**config.mk**
```make
export PLATFORM = ihp-sg13g2
export DESIGN_NAME = program_counter
export DESIGN_NICKNAME = d
export VERILOG_FILES = /design/src/rtl/program_counter.sv
export SDC_FILE = /design/constraint.sdc
export NUM_CORES = 1
export LEC_CHECK = 0
export ABC_AREA = 1
export BUFFER_PORTS_ARGS = -buffer_cell sg13g2_buf_2
export CORE_AREA = 24 24 87 90
export CTS_CLUSTER_DIAMETER = 40
export DETAILED_ROUTE_END_ITERATION = 12
export DIE_AREA = 0 0 111 114
export GPL_TIMING_DRIVEN = 0
export PLACE_DENSITY = 0.55
export SLEW_MARGIN = 20
export SYNTH_ARGS = -nofsm -noshare
export SYNTH_HDL_FRONTEND = slang
export SYNTH_SLANG_ARGS = --single-unit
export TNS_END_PERCENT = 20
```
**constraint.sdc**
```tcl
create_clock -name clock -period 1.08 [get_ports clock]
set_clock_uncertainty 0.1 [all_clocks]
set_input_delay 0.27 -clock clock [delete_from_list [all_inputs] [get_ports clock]]
set_output_delay 0.27 -clock clock [all_outputs]
set_load 0.005 [all_outputs]
```
**src/rtl/program_counter.sv**
```systemverilog
// Program counter with optional return-address stack for CALL/RET.
// Define PC_STACK_EN to build the stack; otherwise CALL is a plain jump and RET is ignored.
module program_counter #(
    parameter int ADDR_W      = 8,
    parameter int STACK_DEPTH = 4
) (
    input  logic              clock,
    input  logic              input_clear_n,
    input  logic              input_increment,
    input  logic              input_en_pc,
    input  logic [ADDR_W-1:0] input_target,
    input  logic              input_call,
    input  logic              input_return,
    input  logic              input_halt,
    output logic [ADDR_W-1:0] output_pc,
    output logic              output_stack_empty,
    output logic              output_stack_full,
    output logic              output_stack_err
);

    localparam int PTR_W = $clog2(STACK_DEPTH) + 1;
    localparam int IDX_W = PTR_W - 1;

    logic [ADDR_W-1:0] r_pc;
    logic [ADDR_W-1:0] w_pc_next;

    assign output_pc = r_pc;

`ifdef PC_STACK_EN

    logic [ADDR_W-1:0] r_stack [STACK_DEPTH];
    logic [PTR_W-1:0]  r_sp;
    logic [PTR_W-1:0]  w_sp_next;
    logic [PTR_W-1:0]  w_sp_top;
    logic              r_err;
    logic              w_err_next;
    logic              w_push;
    logic              w_empty;
    logic              w_full;

    assign w_empty  = (r_sp == '0);
    assign w_full   = (r_sp == PTR_W'(STACK_DEPTH));
    assign w_sp_top = r_sp - PTR_W'(1);

    always_comb begin
        w_pc_next  = r_pc;
        w_sp_next  = r_sp;
        w_err_next = r_err;
        w_push     = 1'b0;
        if (input_halt) begin
            w_pc_next = r_pc;
        end else if (input_call && input_return) begin
            w_err_next = 1'b1;
        end else if (input_return) begin
            if (w_empty) begin
                w_err_next = 1'b1;
            end else begin
                w_pc_next = r_stack[w_sp_top[IDX_W-1:0]];
                w_sp_next = w_sp_top;
            end
        end else if (input_en_pc) begin
            w_pc_next = input_target;
            if (input_call) begin
                // A call on a full stack still jumps; only the push is lost.
                if (w_full) begin
                    w_err_next = 1'b1;
                end else begin
                    w_push    = 1'b1;
                    w_sp_next = r_sp + PTR_W'(1);
                end
            end
        end else if (input_increment) begin
            w_pc_next = r_pc + ADDR_W'(1);
        end
    end

    always_ff @(posedge clock) begin
        if (!input_clear_n) begin
            r_pc  <= '0;
            r_sp  <= '0;
            r_err <= 1'b0;
        end else begin
            r_pc  <= w_pc_next;
            r_sp  <= w_sp_next;
            r_err <= w_err_next;
        end
    end

    // Entries are not reset; the pointer alone defines which are valid.
    genvar gi;
    generate
        for (gi = 0; gi < STACK_DEPTH; gi++) begin : g_stack
            always_ff @(posedge clock) begin
                if (input_clear_n && w_push && (r_sp[IDX_W-1:0] == IDX_W'(gi))) begin
                    r_stack[gi] <= r_pc;
                end
            end
        end
    endgenerate

    assign output_stack_empty = w_empty;
    assign output_stack_full  = w_full;
    assign output_stack_err   = r_err;

`else

    logic w_unused_ok;
    assign w_unused_ok = ^{input_call, input_return};

    always_comb begin
        w_pc_next = r_pc;
        if (input_halt) begin
            w_pc_next = r_pc;
        end else if (input_en_pc) begin
            w_pc_next = input_target;
        end else if (input_increment) begin
            w_pc_next = r_pc + ADDR_W'(1);
        end
    end

    always_ff @(posedge clock) begin
        if (!input_clear_n) begin
            r_pc <= '0;
        end else begin
            r_pc <= w_pc_next;
        end
    end

    assign output_stack_empty = 1'b1;
    assign output_stack_full  = 1'b0;
    assign output_stack_err   = 1'b0;

`endif

endmodule

```
**ihp-sg13g2_excerpts/config.mk**
```make
# Excerpt of ihp-sg13g2/config.mk
# A value set with ?= is a default, which the design's own settings replace.
export DONT_USE_CELLS += \
sg13g2_lgcp_1 \
sg13g2_sighold \
sg13g2_slgcp_1 \
sg13g2_dfrbp_2
export CORE_MARGIN ?= 17.5
export PLACE_DENSITY ?= 0.65
export MIN_ROUTING_LAYER    ?= Metal2
export MAX_ROUTING_LAYER    ?= Metal5
```
**ihp-sg13g2_excerpts/tech.lef**
```lef
# Excerpt of ihp-sg13g2/lef/sg13g2_tech.lef
LAYER Metal1
  TYPE ROUTING ;
  DIRECTION HORIZONTAL ;
  PITCH 0.42 ;
  WIDTH 0.16 ;
END Metal1
LAYER Metal2
  TYPE ROUTING ;
  DIRECTION VERTICAL ;
  PITCH 0.48 ;
  WIDTH 0.20 ;
END Metal2
LAYER Metal3
  TYPE ROUTING ;
  DIRECTION HORIZONTAL ;
  PITCH 0.42 ;
  WIDTH 0.20 ;
END Metal3
LAYER Metal4
  TYPE ROUTING ;
  DIRECTION VERTICAL ;
  PITCH 0.48 ;
  WIDTH 0.20 ;
END Metal4
LAYER Metal5
  TYPE ROUTING ;
  DIRECTION HORIZONTAL ;
  PITCH 0.42 ;
  WIDTH 0.20 ;
END Metal5
# Excerpt of ihp-sg13g2/lef/sg13g2_stdcell.lef
SITE CoreSite
  CLASS CORE ;
  SIZE 0.48 BY 3.78 ;
END CoreSite
```
**ihp-sg13g2_excerpts/setRC.tcl**
```tcl
# Excerpt of ihp-sg13g2/setRC.tcl
# Resistance in kohm and capacitance in pF, per um of wire. Final timing uses extracted values instead.
set_layer_rc -layer Metal2 -resistance 2.53519E-03 -capacitance 1.69121E-04
set_layer_rc -layer Metal3 -resistance 1.54329E-03 -capacitance 1.82832E-04
set_layer_rc -layer Metal4 -resistance 6.31424E-04 -capacitance 1.66454E-04
set_layer_rc -layer Metal5 -resistance 6.84051E-04 -capacitance 8.57431E-05
set_wire_rc -signal -resistance 2.07259E-03 -capacitance 1.73072E-04
set_wire_rc -clock -resistance 2.48603E-03 -capacitance 1.44812E-04
```
**ihp-sg13g2_excerpts/cells.lib**
```liberty
/* Parts of the Liberty data used for synthesis and timing (excerpt, values as in the source). It
   holds, for a selection of cell families, the type with the most total area after synthesis. It
   also covers part of the worst setup path after layout. Some of that path's arcs have their delay
   table, in full. Everything else is left out. */
/* ihp-sg13g2/lib/sg13g2_stdcell_typ_1p20V_25C.lib */
library (sg13g2_stdcell_typ_1p20V_25C) {
  delay_model : table_lookup;
  capacitive_load_unit (1,pf);
  leakage_power_unit : "1pW";
  time_unit : "1ns";
  voltage_unit : "1V";
  nom_temperature : 25;
  nom_voltage : 1.2;
  operating_conditions (sg13g2_stdcell_typ_1p20V_25C) {
    process : 1;
    temperature : 25;
    voltage : 1.2;
  }
  lu_table_template (TIMING_DELAY_7x7ds1) {
    variable_1 : input_net_transition;
    variable_2 : total_output_net_capacitance;
  }
  cell (sg13g2_a21oi_1) {
    area : 9.072;
    cell_leakage_power : 114.477;
    pin (Y) {
      direction : "output";
      function : "!((A1*A2)+B1)";
      max_capacitance : 0.3;
    }
    pin (A1) {
      direction : "input";
      capacitance : 0.00301392;
    }
    pin (A2) {
      direction : "input";
      capacitance : 0.00304949;
    }
    pin (B1) {
      direction : "input";
      capacitance : 0.00287829;
    }
  }
  cell (sg13g2_a21oi_2) {
    area : 14.5152;
    pin (Y) {
      direction : "output";
      function : "!((A1*A2)+B1)";
      max_capacitance : 0.6;
      timing () {
        related_pin : "A1";
        timing_sense : negative_unate;
        timing_type : combinational;
        cell_rise (TIMING_DELAY_7x7ds1) {
          index_1 ("0.0186, 0.0966, 0.174, 0.3294, 0.6408, 1.263, 2.5074");
          index_2 ("0.001, 0.0468, 0.078, 0.1296, 0.216, 0.36, 0.6");
          values ( \
            "0.0426892, 0.17852, 0.269002, 0.418546, 0.668609, 1.08553, 1.78121", \
            "0.0672979, 0.210893, 0.301835, 0.45173, 0.702437, 1.11971, 1.81559", \
            "0.0802396, 0.238021, 0.330107, 0.480263, 0.7311, 1.14825, 1.84389", \
            "0.0951889, 0.285704, 0.384, 0.537452, 0.789222, 1.20678, 1.90207", \
            "0.110399, 0.361723, 0.476112, 0.64425, 0.905577, 1.32634, 2.02224", \
            "0.124845, 0.46811, 0.612654, 0.813549, 1.10723, 1.55231, 2.25791", \
            "0.1438, 0.608124, 0.804323, 1.06648, 1.4228, 1.93615, 2.69882" \
          );
        }
      }
    }
    pin (A1) {
      direction : "input";
      capacitance : 0.00581304;
    }
    pin (A2) {
      direction : "input";
      capacitance : 0.00608028;
    }
    pin (B1) {
      direction : "input";
      capacitance : 0.00564011;
    }
  }
  cell (sg13g2_buf_16) {
    area : 45.36;
    cell_leakage_power : 1385.39;
    pin (X) {
      direction : "output";
      function : "A";
      max_capacitance : 4.8;
    }
    pin (A) {
      direction : "input";
      capacitance : 0.0170499;
    }
  }
  cell (sg13g2_dfrbpq_1) {
    area : 48.9888;
    cell_leakage_power : 510.516;
    pin (Q) {
      direction : "output";
      function : "IQ";
      max_capacitance : 0.3;
    }
    pin (CLK) {
      direction : "input";
      capacitance : 0.00276968;
    }
    pin (D) {
      direction : "input";
      capacitance : 0.00141962;
    }
    pin (RESET_B) {
      direction : "input";
      capacitance : 0.00508666;
    }
    ff (IQ,IQN) {
      clear : "RESET_B'";
      clocked_on : "CLK";
      next_state : "D";
    }
  }
  cell (sg13g2_nand2_1) {
    area : 7.2576;
    cell_leakage_power : 81.2456;
    pin (Y) {
      direction : "output";
      function : "!(A*B)";
      max_capacitance : 0.3;
      timing () {
        related_pin : "A";
        timing_sense : negative_unate;
        timing_type : combinational;
        cell_rise (TIMING_DELAY_7x7ds1) {
          index_1 ("0.0186, 0.0966, 0.174, 0.3294, 0.6408, 1.263, 2.5074");
          index_2 ("0.001, 0.0234, 0.039, 0.0648, 0.108, 0.18, 0.3");
          values ( \
            "0.022718, 0.0868603, 0.130096, 0.20142, 0.320847, 0.520133, 0.85146", \
            "0.0437056, 0.129513, 0.174291, 0.246105, 0.365471, 0.565524, 0.89649", \
            "0.0541793, 0.163308, 0.213434, 0.287968, 0.407899, 0.606988, 0.938816", \
            "0.0673349, 0.215685, 0.278617, 0.36541, 0.493274, 0.695091, 1.0268", \
            "0.0822709, 0.29173, 0.37664, 0.49014, 0.644312, 0.865312, 1.20561", \
            "0.0964593, 0.388683, 0.511224, 0.665425, 0.871485, 1.1448, 1.53076", \
            "0.10454, 0.507495, 0.681373, 0.905076, 1.19194, 1.56387, 2.05647" \
          );
        }
      }
    }
    pin (A) {
      direction : "input";
      capacitance : 0.00288593;
    }
    pin (B) {
      direction : "input";
      capacitance : 0.00297812;
    }
  }
}
```
# Word level (Yosys, flattened, before mapping)
# Cells that the tools add are included.
# Widths: inputs -> output; s select.
# word_totals
register_bits	8
output_inout_bits	11
elab_cells	7
# classes
addsub	1
muxes	2
bitwise	1
n_reduce_logical	2
# op_table
op	n
$mux 8	2
$add 8x1->8 const B	1
$reduce_and 2->1	1
$reduce_bool 2->1	1
$not 1->1	1

# Depth between registers and ports, before layout
# depth
ltp_word	3
depth_mapped	8
ltp_nobuf	7

# Worst setup path before layout
# OpenSTA, ideal clock, no wires.
# synth_timing
kind	input -> register
startpoint	in input_en_pc
endpoint	reg r_pc[2], in the netlist output_pc[2]
setup_time_ps	138
arrival_time_ps	763
required_time_ps	842
slack_ps	79
path_stages	6
path_cell_list	buf_16 > inv_8 > a21oi_2 > inv_4 > a21o_1 > a221oi_1
# synth_between
elab_chain_cells	2
# synth_lines
item	line	rtl
from (decl)	10	input logic input_en_pc,
$reduce_bool 2->1 (no line)	--	
$reduce_and 2->1 (no line)	--	
to (signal assigned)	125	r_pc <= w_pc_next;
to (decl)	24	logic [ADDR_W-1:0] r_pc;
# Parallel ways exist; a longest one is shown, timed or not.
# A chain may end at the register's enable or synchronous reset.

# Worst setup path after layout
# layout_timing
startpoint	in input_en_pc
endpoint	reg r_pc[7], in the netlist output_pc[7]
# Same word-level chain as after synthesis.

# Use of the excerpt's cells after synthesis
# synth_cells_by_type
cell_type	n	total_area_um2
dfrbpq_1	8	391.9
nand2_1	15	108.9
a21oi_1	8	72.6
buf_16	1	45.4
a21oi_2	1	14.5
types not in the excerpt (15)	37	341.1
total	70	974.3

# Worst setup path after layout, arc by arc
# Extracted parasitics: loads include the wires, and delays are computed at the effective capacitance, not at the whole load.
# layout_path_start
kind	input -> register
port_arrival_ns	0.2700
# layout_path_arcs
cell_type	arc	edge_in_out	input_wire_delay_ns	input_transition_ns	load_cap_pF	cell_delay_ns
buf_16	A->X	rise->rise	0.0002	0.0004	0.0190	0.0507
buf_8	A->X	rise->rise	0.0002	0.0178	0.0562	0.0768
inv_8	A->Y	rise->fall	0.0006	0.0396	0.0084	0.0226
buf_4	A->X	fall->fall	0.0000	0.0132	0.0384	0.0856
a21oi_2	A1->Y	fall->rise	0.0002	0.0425	0.0359	0.1553
buf_1	A->X	rise->rise	0.0001	0.1686	0.0162	0.1477
nand2_1	B->Y	rise->fall	0.0002	0.0762	0.0056	0.0740
nand2_1	A->Y	fall->rise	0.0001	0.0476	0.0073	0.0508
a21oi_2	A2->Y	rise->fall	0.0001	0.0462	0.0019	0.0526
# layout_capture
arrival_time_ns	0.9878
required_time_ns	1.0213
slack_ns	0.0335

==> reports/results.tsv <==
stage	metric	value	unit
status	status	complete, no violations	
floorplanning	die_w	111	µm
routing	drtPass1Iterations	4	
floorplanning	die_height	114	µm
routing	wirelength	2.284	mm
power_and_ir_drop	ir_drop	2335	µV
power_and_ir_drop	power_density	489.8	nW/µm²
place	place_congestion	0.5082	
final_layout	nFillCells	270	
grt	track_usage	2.597	%
grt	antenna_found_initial	0	
power_and_ir_drop	p_total	0.6567	mW
timing	hold_viol	0	
critical_path	critPathLaunchType	input port	
logic_synthesis	synth_compound_area_share	20.67	%
final_layout	multi_input_area	430.0	µm²
final_layout	antenna_cells	0	
clock_network	cts-buffers-inserted	3	
floorplanning	n_tap_cell	0	
power_and_ir_drop	p_switching	0.1256	mW
grt	grt_max_degree	9	
floorplanning	die_area	12650	µm²
power_and_ir_drop	clkPwrFrac	18.4	%
timing	finalCritPeriodShare	96.90	%
power_and_ir_drop	switching_share	19.12	%
clock_network	cts_sinks	8	
final_layout	stdcell_count	110	
grt	grt_pass1_wl	3.456	mm
timing	rsz0062_at_grt	true	
timing	drv_slew	0	
logic_synthesis	synthMuxAreaShare	0	%
clock_network	clkLatencyLatePin	0.15	ns
power_and_ir_drop	p_int	0.5309	mW
routing	drtIter0Drc	29	
logic_synthesis	yosys_warnings	1	
logic_synthesis	ys_ff_latch	8	
critical_path	rr_startpoint	output_pc[0]	
logic_synthesis	synth-simple-area-share	22.53	%
place	numPortBuffers	19	
grt	grtUsagemetal2	6.248	%
floorplanning	ios	26	
timing	relSlewSlack	93.28	%
final_layout	areaGrowthSynthToFinish	37.62	%
routing	viasPerCell	4.718	
critical_path	worstPathCellList	buf_16 -> buf_8 -> inv_8 -> buf_4 -> a21oi_2 -> buf_1 -> nand2_1 -> nand2_1 -> a21oi_2	
place	placed_cells	100	
final_layout	regArea	395.5	µm²
critical_path	path_max_fanout	8	
flow_run	maxCapViolations	0	
timing	min_period	1.047	ns
critical_path	worst-endpoint-arrival	0.99	ns
critical_path	end_kind	flip-flop	
grt	grtUsagemetal4	0	%
critical_path	worstSetupEndpoint	output_pc[7]	
timing	setup_viol	0	
logic_synthesis	syn_avg_cell_area	13.92	µm²
final_layout	layout-drive-gt1-share	31.82	%
place	dp_hpwl	1.829	mm
logic_synthesis	syn_inst	70	
clock_network	cts_tree	done	
power_and_ir_drop	p_comb_share	16.0	%
final_layout	largest_reg_flops	8	
timing	fmax	0.9555	GHz
critical_path	slowest_delay	0.16	ns
routing	wire_per_inst	20.76	µm
clock_network	postCtsHoldBufs	0	
critical_path	reg2reg_depth	7	
timing	worst-slew-pin-transition	0.1686	ns
grt	grt_pass1_vias	546	
critical_path	crit_type	input port to flip-flop	
grt	grt.overflow.total	0	
routing	antenna_left	0	
clock_network	clock_path_buffers	2	
final_layout	final_nets	127	
critical_path	required	1.02	ns
logic_synthesis	synth-seq-area-share	40.22	%
power_and_ir_drop	p_leak	157.5	nW
critical_path	crit_start	input_en_pc	
logic_synthesis	synth_comb_area_leader	simple AND/OR/NAND/NOR gates	
clock_network	root_buffer	buf_2	
clock_network	htree_levels	1	
critical_path	rrSetupSlack	0.04	ns
floorplanning	start_util	25.62	%
routing	drc	0	
routing	dr_total_vias	519	
critical_path	cp_slowest_cell	a21oi_2	
logic_synthesis	netlist-cell-type-count	20	
floorplanning	core	3803	µm²
final_layout	finish.utilization	35.26	%
min_path	hp-class	input port to flip-flop	
logic_synthesis	syn-cell-area	974.3	µm²
timing	drv_fanout	0	
floorplanning	row_count	16	
power_and_ir_drop	p_seq_share	65.6	%
grt	grt.busiest_layer	Metal2	
logic_synthesis	synth-xor-area-share	0	%
grt	use_metal3	4.376	%
clock_network	path_clk_slew	0.05	ns
critical_path	r2r_end	output_pc[6]	
-- through the flow --
step                setup TNS [ns]  hold WS [ns]  setup slack, ns  instance area [µm²]
floorplan                        0        0.1830          0.07900                 1040
global placement          -0.01049        0.2008         -0.01049                 1212
detailed placement          -2.838        0.2025          -0.4034                 1227
CTS                              0        0.1855          0.02474                 1292
global route               -0.1192        0.1862         -0.04930                 1341
finish                           0        0.1912          0.03347                 1341
-- final cells by class --
| type | count | area share (%) |
|---|---|---|
| Buffer | 4 | 5.007 |
| Clock buffer | 3 | 2.030 |
| Inverter | 11 | 5.954 |
| Multi-Input combinational cell | 45 | 32.07 |
| Sequential cell | 8 | 29.50 |
| Tie cell | 11 | 5.954 |
| Timing Repair Buffer | 28 | 19.49 |
-- synth_stat cells --
cell | number | area share (%)
nand2_1 | 15 | 11
a21oi_1 | 8 | 7.4
dfrbpq_1 | 8 | 40
inv_1 | 8 | 4.5
o21ai_1 | 5 | 4.7
a221oi_1 | 3 | 4.5
buf_1 | 3 | 2.2
nand2b_1 | 3 | 2.8
nor2_1 | 3 | 2.2
a21o_1 | 2 | 2.6
nand3_1 | 2 | 1.9
nor3_2 | 2 | 3.4
a21oi_2 | 1 | 1.5
buf_16 | 1 | 4.7
inv_2 | 1 | 0.74
inv_4 | 1 | 1.1
inv_8 | 1 | 1.9
nand4_1 | 1 | 1.1
tiehi | 1 | 0.74
tielo | 1 | 0.74
-- cell usage in the layout (no fill, tap or decap) --
| cell type | n |
|---|---|
| a21o_1 | 2 |
| a221oi_1 | 3 |
| nand2_2 | 1 |
| nand3_1 | 2 |
| buf_16 | 1 |
| inv_8 | 1 |
| nand2b_1 | 3 |
| inv_2 | 1 |
| nand4_1 | 1 |
| nor3_2 | 2 |
| dfrbpq_2 | 2 |
| tiehi | 9 |
| buf_4 | 1 |
| o21ai_1 | 5 |
| dfrbpq_1 | 6 |
| buf_1 | 10 |
| a21oi_1 | 7 |
| buf_8 | 1 |
| tielo | 2 |
| inv_4 | 1 |
| inv_1 | 8 |
| nor2_1 | 3 |
| nand2_1 | 14 |
| buf_2 | 22 |
| a21oi_2 | 2 |
-- power by group through the flow --
stage / combinational (mW) / clock, mW / sequential (mW)
detailed placement: 0.0939 / 0 / 0.435
finish: 0.105 / 0.121 / 0.431
floorplan: 0.0543 / 0 / 0.434
global placement: 0.0924 / 0 / 0.434
CTS: 0.101 / 0.127 / 0.429
global route: 0.120 / 0.144 / 0.431
-- how the worst min path moves through the flow --
stage,startpoint,endpoint,cells after the start
floorplan,output_pc[6],output_pc[6],2
global placement,output_pc[6],output_pc[6],2
detailed placement,output_pc[6],output_pc[6],2
CTS,input_clear_n,output_pc[6],3
global route,input_clear_n,output_pc[5],3
finish,input_clear_n,output_pc[6],3
-- metal layers --
metal	part of all wire, %	routed length [µm]
Metal4	0.79	18
Metal5	0	0
Metal3	45	1018
Metal2	55	1247
-- worst max-delay path, delay by kind of cell --
family / cells / cell delay [ns]
buf+inv: 5 / 0.39
compound gates: 2 / 0.21
simple gates: 2 / 0.12
-- timing repair --
action / 4_1_cts / 5_1_grt
pin swaps: 1 / 6
endpoints found under the setup margin: 8 / 5
gates resized for setup: 5 / 4
setup buffers: 2 / 5
-- logic make-up after synthesis --
logic type             count (synthesis)
and+or+nand+nor                       26
other                                  2
DFF                                    8
buffers and inverters                 15
AOI/OAI and AO/OA                     19
Note: power is estimated with default switching activity, not from simulation.
